## config.mk

```make
export PLATFORM = ihp-sg13g2
export DESIGN_NAME = display_share_arbiter
export DESIGN_NICKNAME = d
export VERILOG_FILES = /design/src/rtl/disp_pkg.sv /design/src/rtl/display_share_arbiter_rr_pick.sv /design/src/rtl/display_share_arbiter.sv
export SDC_FILE = /design/constraint.sdc
export NUM_CORES = 1
export LEC_CHECK = 0
export BUFFER_PORTS_ARGS = -buffer_cell sg13g2_buf_2
export CAP_MARGIN = 5
export CORE_MARGIN = 22
export CORE_UTILIZATION = 55
export CTS_CLUSTER_SIZE = 8
export DETAILED_ROUTE_END_ITERATION = 6
export GPL_TIMING_DRIVEN = 1
export MAX_ROUTING_LAYER = Metal4
export PLACE_DENSITY = 0.83
export SETUP_SLACK_MARGIN = 0.4
export SLEW_MARGIN = 20
export SYNTH_ARGS = -nofsm -noshare
export SYNTH_HDL_FRONTEND = slang
export SYNTH_SLANG_ARGS = --single-unit
```

## constraint.sdc

```tcl
create_clock -name clk -period 3.89 [get_ports clk]
set_input_delay 0.1945 -clock clk [delete_from_list [all_inputs] [get_ports clk]]
set_output_delay 0.1945 -clock clk [all_outputs]
set_load 0.01 [all_outputs]
```

## src/rtl/disp_pkg.sv

```systemverilog
// Shared types and constants for the display-sharing arbiter.
// Ownership is a two-state FSM; clog2 sizes the owner index and the dwell counter.
package disp_pkg;

  localparam int DISP_DATA_W          = 16;
  localparam int DEFAULT_DWELL_CYCLES = 50000000;

  typedef enum logic [0:0] {
    IDLE = 1'b0,
    HOLD = 1'b1
  } state_e;

  function automatic int clog2(input int value);
    int r;
    r = 0;
    for (int v = value - 1; v > 0; v = v >> 1) begin
      r++;
    end
    return r;
  endfunction

endpackage

```

## src/rtl/display_share_arbiter_rr_pick.sv

```systemverilog
// Round-robin picker: returns the first candidate at or after ptr_i, wrapping modulo N.
// Candidates are requests with the excluded positions masked off.
module rr_pick #(
  parameter int N     = 4,
  parameter int IDX_W = 2
) (
  input  logic [N-1:0]     req_i,
  input  logic [IDX_W-1:0] ptr_i,
  input  logic [N-1:0]     excl_i,
  output logic             found_o,
  output logic [IDX_W-1:0] idx_o
);

  logic [N-1:0] cand;
  logic [N-1:0] rot;
  logic [IDX_W:0] pos;

  assign cand = req_i & ~excl_i;
  // Rotate so that bit 0 corresponds to the pointer position.
  assign rot  = N'({cand, cand} >> ptr_i);

  // Scan from the far end down so the lowest rotated offset wins.
  always_comb begin
    found_o = 1'b0;
    idx_o   = '0;
    pos     = '0;
    for (int i = N - 1; i >= 0; i--) begin
      if (rot[i]) begin
        pos = {1'b0, ptr_i} + (IDX_W + 1)'(i);
        if (pos >= (IDX_W + 1)'(N)) begin
          pos = pos - (IDX_W + 1)'(N);
        end
        found_o = 1'b1;
        idx_o   = pos[IDX_W-1:0];
      end
    end
  end

endmodule

```

## src/rtl/display_share_arbiter.sv

```systemverilog
// Time-shares one display value input between N_REQ requesters with round-robin
// ownership and a minimum dwell per owner; switches happen without an idle gap.
module display_share_arbiter
  import disp_pkg::*;
#(
  parameter int N_REQ        = 4,
  parameter int DATA_W       = DISP_DATA_W,
  parameter int DWELL_CYCLES = DEFAULT_DWELL_CYCLES
) (
  input  logic                      clk,
  input  logic                      rst,
  input  logic [N_REQ-1:0]          i_req,
  input  logic [N_REQ*DATA_W-1:0]   i_value,
  output logic [N_REQ-1:0]          o_grant,
  output logic [clog2(N_REQ)-1:0]   o_owner,
  output logic                      o_valid,
  output logic [DATA_W-1:0]         o_display_value
);

  localparam int IDX_W = clog2(N_REQ);
  localparam int CNT_W = clog2(DWELL_CYCLES);
  localparam logic [CNT_W-1:0] CNT_MAX = CNT_W'(DWELL_CYCLES - 1);

  state_e             state_q, state_d;
  logic [IDX_W-1:0]   owner_q, owner_d;
  logic [IDX_W-1:0]   ptr_q, ptr_d;
  logic [CNT_W-1:0]   cnt_q, cnt_d;
  logic [DATA_W-1:0]  disp_q, disp_d;

  logic [DATA_W-1:0]  val_arr [N_REQ];
  logic [N_REQ-1:0]   owner_oh;
  logic [N_REQ-1:0]   pick_excl;
  logic               pick_found;
  logic [IDX_W-1:0]   pick_idx;
  logic [IDX_W-1:0]   ptr_after_pick;
  logic               expired;
  logic               in_hold;

  for (genvar gi = 0; gi < N_REQ; gi++) begin : g_req
    assign val_arr[gi]  = i_value[gi*DATA_W +: DATA_W];
    assign owner_oh[gi] = (owner_q == IDX_W'(gi));
  end

  assign in_hold = (state_q == HOLD);
  assign expired = (cnt_q == CNT_MAX);
  // While holding, the current owner never wins its own expiry re-pick.
  assign pick_excl = in_hold ? owner_oh : '0;
  assign ptr_after_pick = (pick_idx == IDX_W'(N_REQ - 1)) ? '0 : pick_idx + IDX_W'(1);

  rr_pick #(
    .N     (N_REQ),
    .IDX_W (IDX_W)
  ) u_pick (
    .req_i   (i_req),
    .ptr_i   (ptr_q),
    .excl_i  (pick_excl),
    .found_o (pick_found),
    .idx_o   (pick_idx)
  );

  always_ff @(posedge clk) begin
    if (rst) begin
      state_q <= IDLE;
      owner_q <= '0;
      ptr_q   <= '0;
      cnt_q   <= '0;
      disp_q  <= '0;
    end else begin
      state_q <= state_d;
      owner_q <= owner_d;
      ptr_q   <= ptr_d;
      cnt_q   <= cnt_d;
      disp_q  <= disp_d;
    end
  end

  always_comb begin
    state_d = state_q;
    owner_d = owner_q;
    ptr_d   = ptr_q;
    cnt_d   = cnt_q;
    disp_d  = disp_q;
    case (state_q)
      IDLE: begin
        if (pick_found) begin
          state_d = HOLD;
          owner_d = pick_idx;
          ptr_d   = ptr_after_pick;
          cnt_d   = '0;
        end
      end
      HOLD: begin
        // Display tracks the owner with one cycle of lag and freezes on release.
        disp_d = val_arr[owner_q];
        if (expired && pick_found) begin
          owner_d = pick_idx;
          ptr_d   = ptr_after_pick;
          cnt_d   = '0;
        end else if (i_req[owner_q]) begin
          if (!expired) begin
            cnt_d = cnt_q + CNT_W'(1);
          end
        end else begin
          state_d = IDLE;
        end
      end
      default: state_d = IDLE;
    endcase
  end

  always_comb begin
    o_grant         = in_hold ? owner_oh : '0;
    o_valid         = in_hold;
    o_owner         = owner_q;
    o_display_value = disp_q;
  end

endmodule

```

======== Word-level counts from Yosys, hierarchy flattened ========
Index checks and enable logic that the tools add are counted.
word-level totals
  memories kept ........................... 0
  latch bits .............................. 0
  memory bits (read-only) ................. 0
  logic and storage cells ................. 72
  bits in writable memories ............... 0
  register bits ........................... 47
  output and inout bits ................... 23
operators by class
  reductions and logical operators ........ 4
  shifts and indexed selects .............. 1
  equality and inequality tests ........... 9
  bitwise logic cells ..................... 4
  multipliers ............................. 0
  mux-type cells .......................... 34
  $add $sub $neg .......................... 9
  magnitude comparators ................... 6
  div/mod/pow operators ................... 0
operator list
  cell                   count
  $mux 26                4
  $pmux 26 s2            1
  $bmux 16 s2            1
  $mux 16                2
  $add 26x1->26 const B  1
  $eq 26x26->1 const B   1
  $mux 2                 13
  $ge 3x3->1 const B     4
  $mux 1                 8
  $pmux 2 s2             2
  $shr 8x2->4            1
  $sub 2x1->2 const B    4
  $add 2x2->3 const B    2
  $eq 2x2->1 const B     3
  $and 4x4->4            1
  $mux 4                 1
  $not 4->4              1
  $add 2x1->3 const B    1
  $ge 2x3->1 const B     1
  $lt 2x3->1 const B     1
  $ne 3x1->1 const B     1
  $ne 3x2->1 const B     1
  $not 2->3              1
  $reduce_and 3->1       1
  10 further kinds       10

======== Longest topological paths before layout ========
Gate-level depths: netlist (run 1).
  word-level depth ........................ 13
  mapped depth ............................ 10

======== Modules after synthesis ========
Synthesis (run 1) repeated with hierarchy kept, for this count alone.
second synthesis, totals
  cell total of the unflattened synthesis .. 315
  area total of the unflattened synthesis .. 5367.0 um2
by module, submodules not included
  module                 cells each  times used  area each (um2)
  display_share_arbiter  295         1           5163.8
  rr_pick                20          1           203.2

======== Worst setup path after synthesis (run 1) ========
Ideal clock, no wire load.
  path type ............................... reg-to-reg
  start ................................... register cnt_q[0]
  end ..................................... register cnt_q[4]
  path slack .............................. 2374 ps
  cell stages (with the launch flop) ...... 9
  library setup time ...................... 125 ps
  period minus slack after synthesis ...... 1516 ps
  arrival ................................. 1391 ps
  path buffers ............................ 1
  data required time ...................... 3765 ps
  cells stage by stage .................... dfrbpq_1 > and4_1 > and4_2 > nand3_1 > mux2_1 > buf_2 > nand4_1 > or4_1 > a21oi_1
between the ends
  word-level cells in the longest chain between the ends .. 5
  elaborated cells on any way between the ends .. 10
ends and longest elaborated chain
  element                 RTL line                      source
  start, declared         display_share_arbiter.sv:27   logic [CNT_W-1:0] cnt_q, cnt_d;
  start signal, assigned  display_share_arbiter.sv:72   cnt_q <= cnt_d;
  $add 26x1->26           display_share_arbiter.sv:101  cnt_d = cnt_q + CNT_W'(1);
  $mux 26                 display_share_arbiter.sv:100  if (!expired) begin
  $mux 26                 display_share_arbiter.sv:99   end else if (i_req[owner_q]) begin
  $mux 26                 display_share_arbiter.sv:95   if (expired && pick_found) begin
  $pmux 26 s2             display_share_arbiter.sv:83   case (state_q)
Parallel ways exist; a longest one is shown, timed or not. The select of a mux whose other input is x is not followed.
A chain may end at the register's enable or synchronous reset.

======== Worst setup path in the final report (run 1) ========
  start ................................... register owner_q[1] (netlist: o_owner[1])
  end ..................................... register cnt_q[16]
between the ends
  word-level cells in the longest chain between the ends .. 12
  elaborated cells on any way between the ends .. 21
ends and longest elaborated chain
  element                                                    RTL line                             source
  start, declared                                            display_share_arbiter.sv:25          logic [IDX_W-1:0] owner_q, owner_d;
  start signal, assigned                                     display_share_arbiter.sv:70          owner_q <= owner_d;
  $eq 2x1->1, or another cell as far along                   display_share_arbiter.sv:41          assign owner_oh[gi] = (owner_q == IDX_W'(gi));
  $mux 4                                                     display_share_arbiter.sv:47          assign pick_excl = in_hold ? owner_oh : '0;
  $not 4->4                                                  display_share_arbiter_rr_pick.sv:18  assign cand = req_i & ~excl_i;
  $and 4x4->4                                                display_share_arbiter_rr_pick.sv:18
  $shr 8x2->4                                                display_share_arbiter_rr_pick.sv:20  assign rot = N'({cand, cand} >> ptr_i);
  $mux 1 (4 in a row)                                        display_share_arbiter_rr_pick.sv:28  if (rot[i]) begin
  $logic_and 1x1->1                                          display_share_arbiter.sv:95
  $ne 3x1->1 (no line), or another cell as far along         n/a
  $reduce_and 3->1 (no line) or $pmux 26 s2 (tied branches)  n/a
Parallel ways exist; a longest one is shown, timed or not. The select of a mux whose other input is x is not followed.

==> results.toml, run 1 <==
[clock_network]
clkTransAtPathRegs_ns = 0.04
clk_path_buf_depth = 2
cts_setup_buffers = 0
htree_levels = 3
clk_latency_ns = 0.23
post_cts_resized = 0
cts_buffers = 9
postCtsHoldBufs = 0
clock_sinks = 47
cts-root-buf = "buf_4"
cts_tree = "done"

[logic_synthesis]
synth_ff_type = "dfrbpq_1"
synth_largest_area_cell = "dfrbpq_1"
synthCells = 326
synth.most_common_cell = "nor2_1"
yosysTopAreaCellShare_pct = 41.9
syn-mean-instance-area_um2 = 16.9
syn-cell-area_um2 = 5500
ys_top_cells_by_count = "52 x nor2_1, 47 x dfrbpq_1, 26 x a21oi_1"
ys_ff_latch = 47
synthTopCellsByArea = "dfrbpq_1 42%, mux4_1 12%, nor2_1 6.9%, a21oi_1 4.3%, xnor2_1 3.7%"
ys_seq_area_share_pct = 41.9
synth_cell_types = 36
ys_warn_count = 1

[detailed_routing]
num_vias = 2656
drc_errors = 0
dr.pass1.iters = 4
wl_per_cell_um = 24.2
viasPerCell = 5.58
route.antenna.remaining_nets = 0
wirelength_um = 11500
drt_iter0_drc = 103

[sta]
rsz0062_at_grt = "false"
tightest_slew_ns = 0.407
hold_violations = 0
fin_crit_sh_pct = 51.1
setup_viol = 0
tns_ns = 0
slew_headroom_pct = 83.7
fin_skew_ns = 0.00317
finalMaxSlewViolations = 0
min_period_ns = 1.99
max_freq_mhz = 503
drv_fanout = 0

[setup_path]
path_class = "reg2reg"
crit_chain = "buf_1, mux2_1, o21ai_1, nand3b_1, nand2_2, buf_1, buf_1, nor4_1, xnor2_1, nor2_1"
critPathMaxFanout = 8
end_kind = "flip-flop"
r2r_start = "o_owner[1]"
slowest_stage = "dfrbpq_1"
setup.worst_path.start = "o_owner[1]"
cpPeakStageDelay_ns = 0.27
cp.required_ns = 4.00
crit_top_cell = "buf_1"
cp-start-kind = "flip-flop"
arrival_ns = 2.10

[die]
io_pins = 93
coreArea_um2 = 9810
die_h_um = 144
start_util_pct = 56.0
die_area_um2 = 20700
chipWidth_um = 144
well_tap_count = 0
num_rows = 26

[run_status]
status = "complete, no violations"

[grt]
grt_pass1_wl_um = 17800
metal2_usage_pct = 22.8
grt_util_metal4_pct = 0
grt_use_metal3_pct = 10.3
grt_antenna_before_repair = 0
grt-busiest-layer = "Metal2"
overflow = 0
grtUsageTotal_pct = 11.0
grt_pass1_vias = 2791
grt_start_max_net_pins = 9

[placed_design]
gp_congestion = 0.727
dp.cells = 466
dpl.hpwl_um = 9490
io_buffer_count = 92

[finish]
layout.nets = 547
area_growth_pct = 22.3
drive_above_1_share_pct = 23.1
instances_no_fill = 476
final_util_pct = 68.5
antenna_cells = 0

[worst_hold_path]
hp-class = "in2reg"
min_from = "rst"

[run]
cap_violations = 0

[power]
peakVddDrop_uv = 1290
p_per_area_nw_per_um2 = 171
power.leakage_nw = 224
==> report_power, final <==
| group | internal [mW] | switching, mW |
|---|---|---|
| sequential | 0.691 | 0.0169 |
| clock | 0.0857 | 0.0987 |
| combinational | 0.137 | 0.120 |
| total | 0.914 | 0.236 |
==> final cells by class <==
cell class / instances / area, um^2
Clock buffer: 9 / 131
Fill cell: 492 / 3090
Multi-Input combinational cell: 238 / 2840
Clock inverter: 1 / 5.44
Sequential cell: 47 / 2300
Inverter: 19 / 105
Tie cell: 47 / 341
Timing Repair Buffer: 115 / 1000
==> worst paths after layout <==
path	to	slack (ns)	cells after the start
min	ptr_q[0]	0.19	4
min reg2reg	cnt_q[23]	0.32	2
max	cnt_q[16]	1.90	10
max reg2reg	cnt_q[16]	1.90	10
==> critical path, delay by kind of cell, from the launching register on <==
family                    cells  cell delay [ns]
xor gates and xnor gates      1             0.11
DFF                           1             0.27
muxes                         1             0.21
and+or+nand+nor               4             0.51
AOI/OAI and AO/OA             1             0.17
buffers and inverters         3             0.59
==> stage by stage <==
| step | power [mW] | hold WS [ns] | cell area [um^2] | setup WS (ns) |
|---|---|---|---|---|
| after CTS | 1.16 | 0.178 | 6730 | 1.90 |
| after global routing | 1.20 | 0.182 | 6730 | 1.72 |
| after floorplan | 0.905 | 0.277 | 5830 | 2.37 |
| final | 1.15 | 0.193 | 6730 | 1.90 |
| after global placement | 0.965 | 0.292 | 6590 | 2.01 |
| after detailed placement | 0.974 | 0.311 | 6590 | 1.92 |
==> state kept, by name, summed over array words and instances, names as in the netlist <==
register and flops:
o_display_value 16, o_owner 2, o_valid 1, ptr_q 2, cnt_q 26
==> layout by cell type (no fill, tap or decap) <==
cell,netlist,routed
or4_1,2,2
mux2_1,5,5
a21oi_2,1,1
nor3_1,6,6
nand4_1,7,7
nand2b_1,2,2
tiehi,1,47
a21o_2,1,1
buf_1,9,23
nand2_1,16,16
a21o_1,4,4
nor4_2,2,2
and4_1,3,3
or3_1,1,1
xor2_1,3,3
a22oi_1,4,4
and3_1,3,3
o21ai_1,15,15
nor2_1,52,52
nand2_2,1,1
dfrbpq_1,47,47
xnor2_1,14,14
nand3_1,11,11
buf_2,6,92
mux4_1,17,17
inv_2,1,1
nor4_1,10,10
a21oi_1,26,26
or2_1,5,5
nand3b_1,5,5
inv_1,18,19
and4_2,2,2
or4_2,1,1
buf_4,2,9
nor2b_1,19,19
==> logic make-up (layout without fill, tap and decap cells) <==
family | Yosys count | count (layout) | share of synthesized area (%)
simple gates | 148 | 148 | 24.7
compound gates | 51 | 51 | 9.01
buf+inv | 40 | 144 | 6.34
flops | 47 | 47 | 41.9
xor+xnor | 17 | 17 | 4.49
mux | 22 | 22 | 13.4
other cells | 1 | 47 | 0.132
==> routing by layer <==
layer   routed length (um)  vias to the layer above  part of all wire (%)
Metal5                   0                        -                     0
Metal4                 288                        0                   2.5
Metal3                4280                       47                    37
Metal2                6950                     1161                    60
Metal1                   -                     1448                     -
(Power assumes the default switching activity.)
==> run 2: changes to the inputs <==
- CORE_UTILIZATION: 55 -> 54
- PLACE_DENSITY: 0.83 -> 0.82
- clock period: 3.89 -> 1.93 ns (I/O delays scaled with it)
==> run 2 against run 1 <==
  * First-iteration DRC count rose to 2.7 times the previous value
  * Maximum frequency up 23%
  * Sequential power up 100%
  * Via count up 15%
  * Final area up 7.6%
  * Clock power up 110%
  * Power up 110%
  * Wire length up 16%
  * Global-route usage about the same
  * Utilization up 4.5 points
  * Critical path type unchanged
  * Highest routed layer unchanged
==> results.toml, run 2 (synthesized netlist as in run 1, its figures left out) <==
[detailed_routing]
dr.pass1.iters = 4
route.antenna.remaining_nets = 0
wl_per_cell_um = 26.1
num_vias = 3060
drt_iter0_drc = 276
viasPerCell = 5.96
drc_errors = 0
wirelength_um = 13400

[die]
well_tap_count = 0
coreArea_um2 = 9910
start_util_pct = 55.5
num_rows = 26
die_h_um = 145
io_pins = 93
chipWidth_um = 145
die_area_um2 = 21000

[sta]
tns_ns = 0
drv_fanout = 0
rsz0062_at_grt = "true"
min_period_ns = 1.61
tightest_slew_ns = 0.241
fin_skew_ns = 0.00915
fin_crit_sh_pct = 83.5
hold_violations = 0
worst_slack_ns = 0.319
slew_headroom_pct = 90.4
max_freq_mhz = 621
finalMaxSlewViolations = 0
setup_viol = 0

[setup_path]
cp-start-kind = "flip-flop"
critPathMaxFanout = 7
crit_chain = "nand4_1, nor4_2, buf_1, nand4_1, a21oi_2, buf_8, nor4_2, xnor2_1, nor2_1"
slowest_stage = "nor4_2"
arrival_ns = 1.71
crit_buf_inv = 2
cp.required_ns = 2.03
r2r_start = "cnt_q[12]"
cpPeakStageDelay_ns = 0.23
end_kind = "flip-flop"
path_class = "reg2reg"
setup.worst_path.start = "cnt_q[12]"
path_delay_family = "simple AND/OR/NAND/NOR gates"

[clock_network]
cts-root-buf = "buf_4"
cts_tree = "done"
clk_path_buf_depth = 2
htree_levels = 3
clk_latency_ns = 0.23
cts_buffers = 9
clkTransAtPathRegs_ns = 0.05
clock_sinks = 47

[power]
p_per_area_nw_per_um2 = 332
power.leakage_nw = 213
peakVddDrop_uv = 4990

[grt]
grtUsageTotal_pct = 11.0
grt_pass1_wl_um = 19000
grt_antenna_before_repair = 0
overflow = 0
grt_start_max_net_pins = 9
grt_pass1_vias = 2909

[placed_design]
io_buffer_count = 92
dpl.hpwl_um = 9900
gp_congestion = 0.711
dp_slack_ns = 0.301

[worst_hold_path]
min_from = "rst"
hp-class = "in2reg"

[finish]
antenna_cells = 0
regMostFlops = "cnt_q"
largest_reg_flops = 26
drive_above_1_share_pct = 28.7
final_util_pct = 73.0
area_growth_pct = 31.6
layout_common_cells = "99 x buf_2, 50 x nor2_1, 47 x tiehi"
layout.nets = 584
final_common_cell = "buf_2"

[run_status]
status = "complete, no violations"

[run]
cap_violations = 0
==> run 2: changes by cell type in the layout (fill, tap and decap cells not counted), sizes merged <==
cell	change
buf	+37
==> run 2: area by class of cell <==
cell class / instances / area (um^2)
multi-input cells: 238 / 2970
flip-flops and latches: 47 / 2310
repair buffers: 152 / 1370
clock inverters: 1 / 5.44
fillers: 429 / 2670
clock buffers: 9 / 131
inverters: 19 / 105
tie cells: 47 / 341
==> run 2: stage by stage <==
stage / instance area, um^2 / instances / power, mW / hold WS, ns
2_1_floorplan: 5830 / 372 / 1.82 / 0.269
3_3_place_gp: 6610 / 469 / 1.95 / 0.297
3_5_place_dp: 6610 / 469 / 1.96 / 0.303
4_1_cts: 6900 / 490 / 2.35 / 0.180
5_1_grt: 7230 / 513 / 2.48 / 0.204
6_report: 7230 / 513 / 2.40 / 0.210
==> run 2: timing repair <==
| action | 4_1_cts | 5_1_grt |
|---|---|---|
| pin swaps | 2 | 32 |
| resized for setup | 9 | 31 |
| hold buffers | 0 | 0 |
| cloned | 0 | 0 |
| setup buffers | 11 | 23 |
| endpoints found under the setup margin | 31 | 30 |
| hold endpoints to repair | 0 | 0 |
==> run 2: worst paths after layout <==
kind / to / slack (ns) / cells after the start
worst max-delay path: cnt_q[17] / 0.32 / 9
worst min-delay path: cnt_q[4] / 0.21 / 3
worst max register to register: cnt_q[17] / 0.32 / 9
worst min register to register: cnt_q[21] / 0.33 / 2
==> run 2: where the power goes <==
part           internal [mW]  total, mW  switching (mW)
sequential              1.39       1.43          0.0312
clock                  0.173      0.387           0.214
combinational          0.322      0.590           0.268
total                   1.89       2.40           0.513
==> run 2: routing by layer <==
metal	up-vias	wire length, um	global-route usage, %	part of all wire [%]
Metal5	-	0	-	0
Metal4	0	828	0.197	6.2
Metal3	143	4890	10.7	37
Metal2	1388	7670	22.2	57
Metal1	1529	-	-	-
==> run 2: worst reg2reg max path: stages, from the launching register on <==
cell      delay, ns
dfrbpq_2       0.21
nand4_1        0.19
nor4_2         0.23
buf_1          0.12
nand4_1        0.13
a21oi_2        0.19
buf_8          0.14
nor4_2         0.05
xnor2_1        0.13
nor2_1         0.11
==> run 3: changes to the inputs <==
- CORE_UTILIZATION: 54 -> 49
- PLACE_DENSITY: 0.82 -> 0.79
- clock period: 1.93 -> 1.35 ns (I/O delays scaled with it)
==> run 3 against run 2 <==
  * The run now ends with negative setup slack unresolved
  * Final area grew 13%
  * Via count is 2.8% higher
  * Register-to-register slack lost 0.47 ns
  * Clock skew about the same
  * Combinational power rose by 90%
  * Die area is 7.0% higher
  * Sequential cell count is the same
  * Worst setup slack worse by 0.47 ns
  * Hold slack worse by 0.075 ns
  * Maximum frequency up 7.4%
  * Final cell count up 8.4%
  * Clock-buffer cell count rose by 2
  * Highest routed layer unchanged
==> results.toml, run 3 (synthesized netlist as in run 1, its figures left out) <==
[setup_path]
arrival_ns = 1.62
reg2reg_slack_ns = -0.15
slowest_stage = "nor4_2"
crit_top_cell = "buf_2"
crit_chain = "nand4_1, buf_1, buf_2, or2_1, nor2_2, nand2_2, nor4_2, buf_2, nand3b_1, a21oi_2"
cpPeakStageDelay_ns = 0.22
cp.required_ns = 1.47
cp-start-kind = "flip-flop"
path_class = "reg2reg"
critPathMaxFanout = 3
end_kind = "flip-flop"

[power]
peakVddDrop_uv = 3780
p_per_area_nw_per_um2 = 459
power.leakage_nw = 229

[die]
io_pins = 93
coreArea_um2 = 10800
die_area_um2 = 22500
start_util_pct = 51.0
num_rows = 27
die_h_um = 150
well_tap_count = 0
chipWidth_um = 150

[sta]
min_period_ns = 1.50
rsz0062_at_grt = "true"
fin_crit_sh_pct = 111
hold_violations = 0
max_freq_mhz = 667
worst_slack_ns = -0.150
tightest_slew_ns = 0.221
setup_viol = 31
slew_headroom_pct = 91.2
fin_skew_ns = 0.00876
finalMaxSlewViolations = 0
drv_fanout = 0

[finish]
final_common_cell = "buf_2"
area_growth_pct = 48.3
largest_reg_flops = 26
layout.nets = 625
final_util_pct = 75.7
layout_common_cells = "102 x buf_2, 66 x buf_1, 47 x tiehi"
drive_above_1_share_pct = 37.1
regMostFlops = "cnt_q"
fin_area_um2 = 8150
antenna_cells = 0

[detailed_routing]
wl_per_cell_um = 25.6
viasPerCell = 5.66
route.antenna.remaining_nets = 0
drc_errors = 0
num_vias = 3145
dr.pass1.iters = 4
drt_iter0_drc = 295
wirelength_um = 14200

[grt]
grt_util_metal4_pct = 0.252
grt_pass1_vias = 3160
grt-busiest-layer = "Metal2"
metal2_usage_pct = 21.7
overflow = 0
grt_antenna_before_repair = 0
grt_start_max_net_pins = 9
grt_pass1_wl_um = 20600
grtUsageTotal_pct = 11.6
grt_use_metal3_pct = 12.6

[run_status]
status = "finished with violations"
violations = "negative setup slack"

[placed_design]
dp_slack_ns = -0.125
gp_congestion = 0.785
place_area_um2 = 7200
io_buffer_count = 92
dpl.hpwl_um = 10600

[clock_network]
clk_latency_ns = 0.24
htree_levels = 3
cts-root-buf = "buf_4"
clock_sinks = 47
cts_tree = "done"
cts_buffers = 9
clk_path_buf_depth = 2
clkTransAtPathRegs_ns = 0.05

[worst_hold_path]
hp-class = "in2reg"

[run]
cap_violations = 0
[run 3: area by class of cell]
| cell class | count | area (um^2) |
|---|---|---|
| multi-input combinational | 238 | 3150 |
| fill | 447 | 2620 |
| sequential | 47 | 2310 |
| timing repair buffer | 193 | 2080 |
| tie | 47 | 341 |
| clock buffer | 11 | 145 |
| inverter | 19 | 111 |
| clock inverter | 1 | 5.44 |
[run 3: repair_timing]
item                                    in CTS  in global routing
endpoints found under the hold margin        0                  2
pin swaps                                   26                 36
hold buffers                                 0                  2
endpoints found under the setup margin      52                 52
resized for setup                           55                 36
setup buffers                               10                  9
[run 3: final timing paths]
kind,startpoint,to,cells after the start
max,cnt_q[14],cnt_q[23],10
min,rst,o_display_value[13],3
max reg2reg,cnt_q[14],cnt_q[23],10
min reg2reg,cnt_q[23],cnt_q[23],2
[run 3: through the flow]
step	cells	total power, mW	TNS, ns	hold WS [ns]
final	556	3.74	-2.72	0.135
after global routing	556	3.87	-6.29	0.115
after CTS	545	3.63	-3.26	0.00591
after detailed placement	523	2.87	-2.08	0.267
after global placement	523	2.84	-0.608	0.260
after floorplan	372	2.65	-0.692	0.240
[run 3: where the power goes]
part / internal (mW) / switching, mW
combinational: 0.647 / 0.475
sequential: 1.99 / 0.0467
clock: 0.264 / 0.315
total: 2.90 / 0.837
[run 3: per-layer routing]
metal | up-vias | routed length (um)
Metal3 | 114 | 5780
Metal5 | - | 0
Metal1 | 1621 | -
Metal4 | 0 | 738
Metal2 | 1410 | 7720
[run 3: critical path: cells and delay by family (launching register included)]
kind / cells / cell delay, ns
compound gates: 1 / 0.08
simple gates: 6 / 0.79
buf+inv: 3 / 0.33
flops: 1 / 0.19
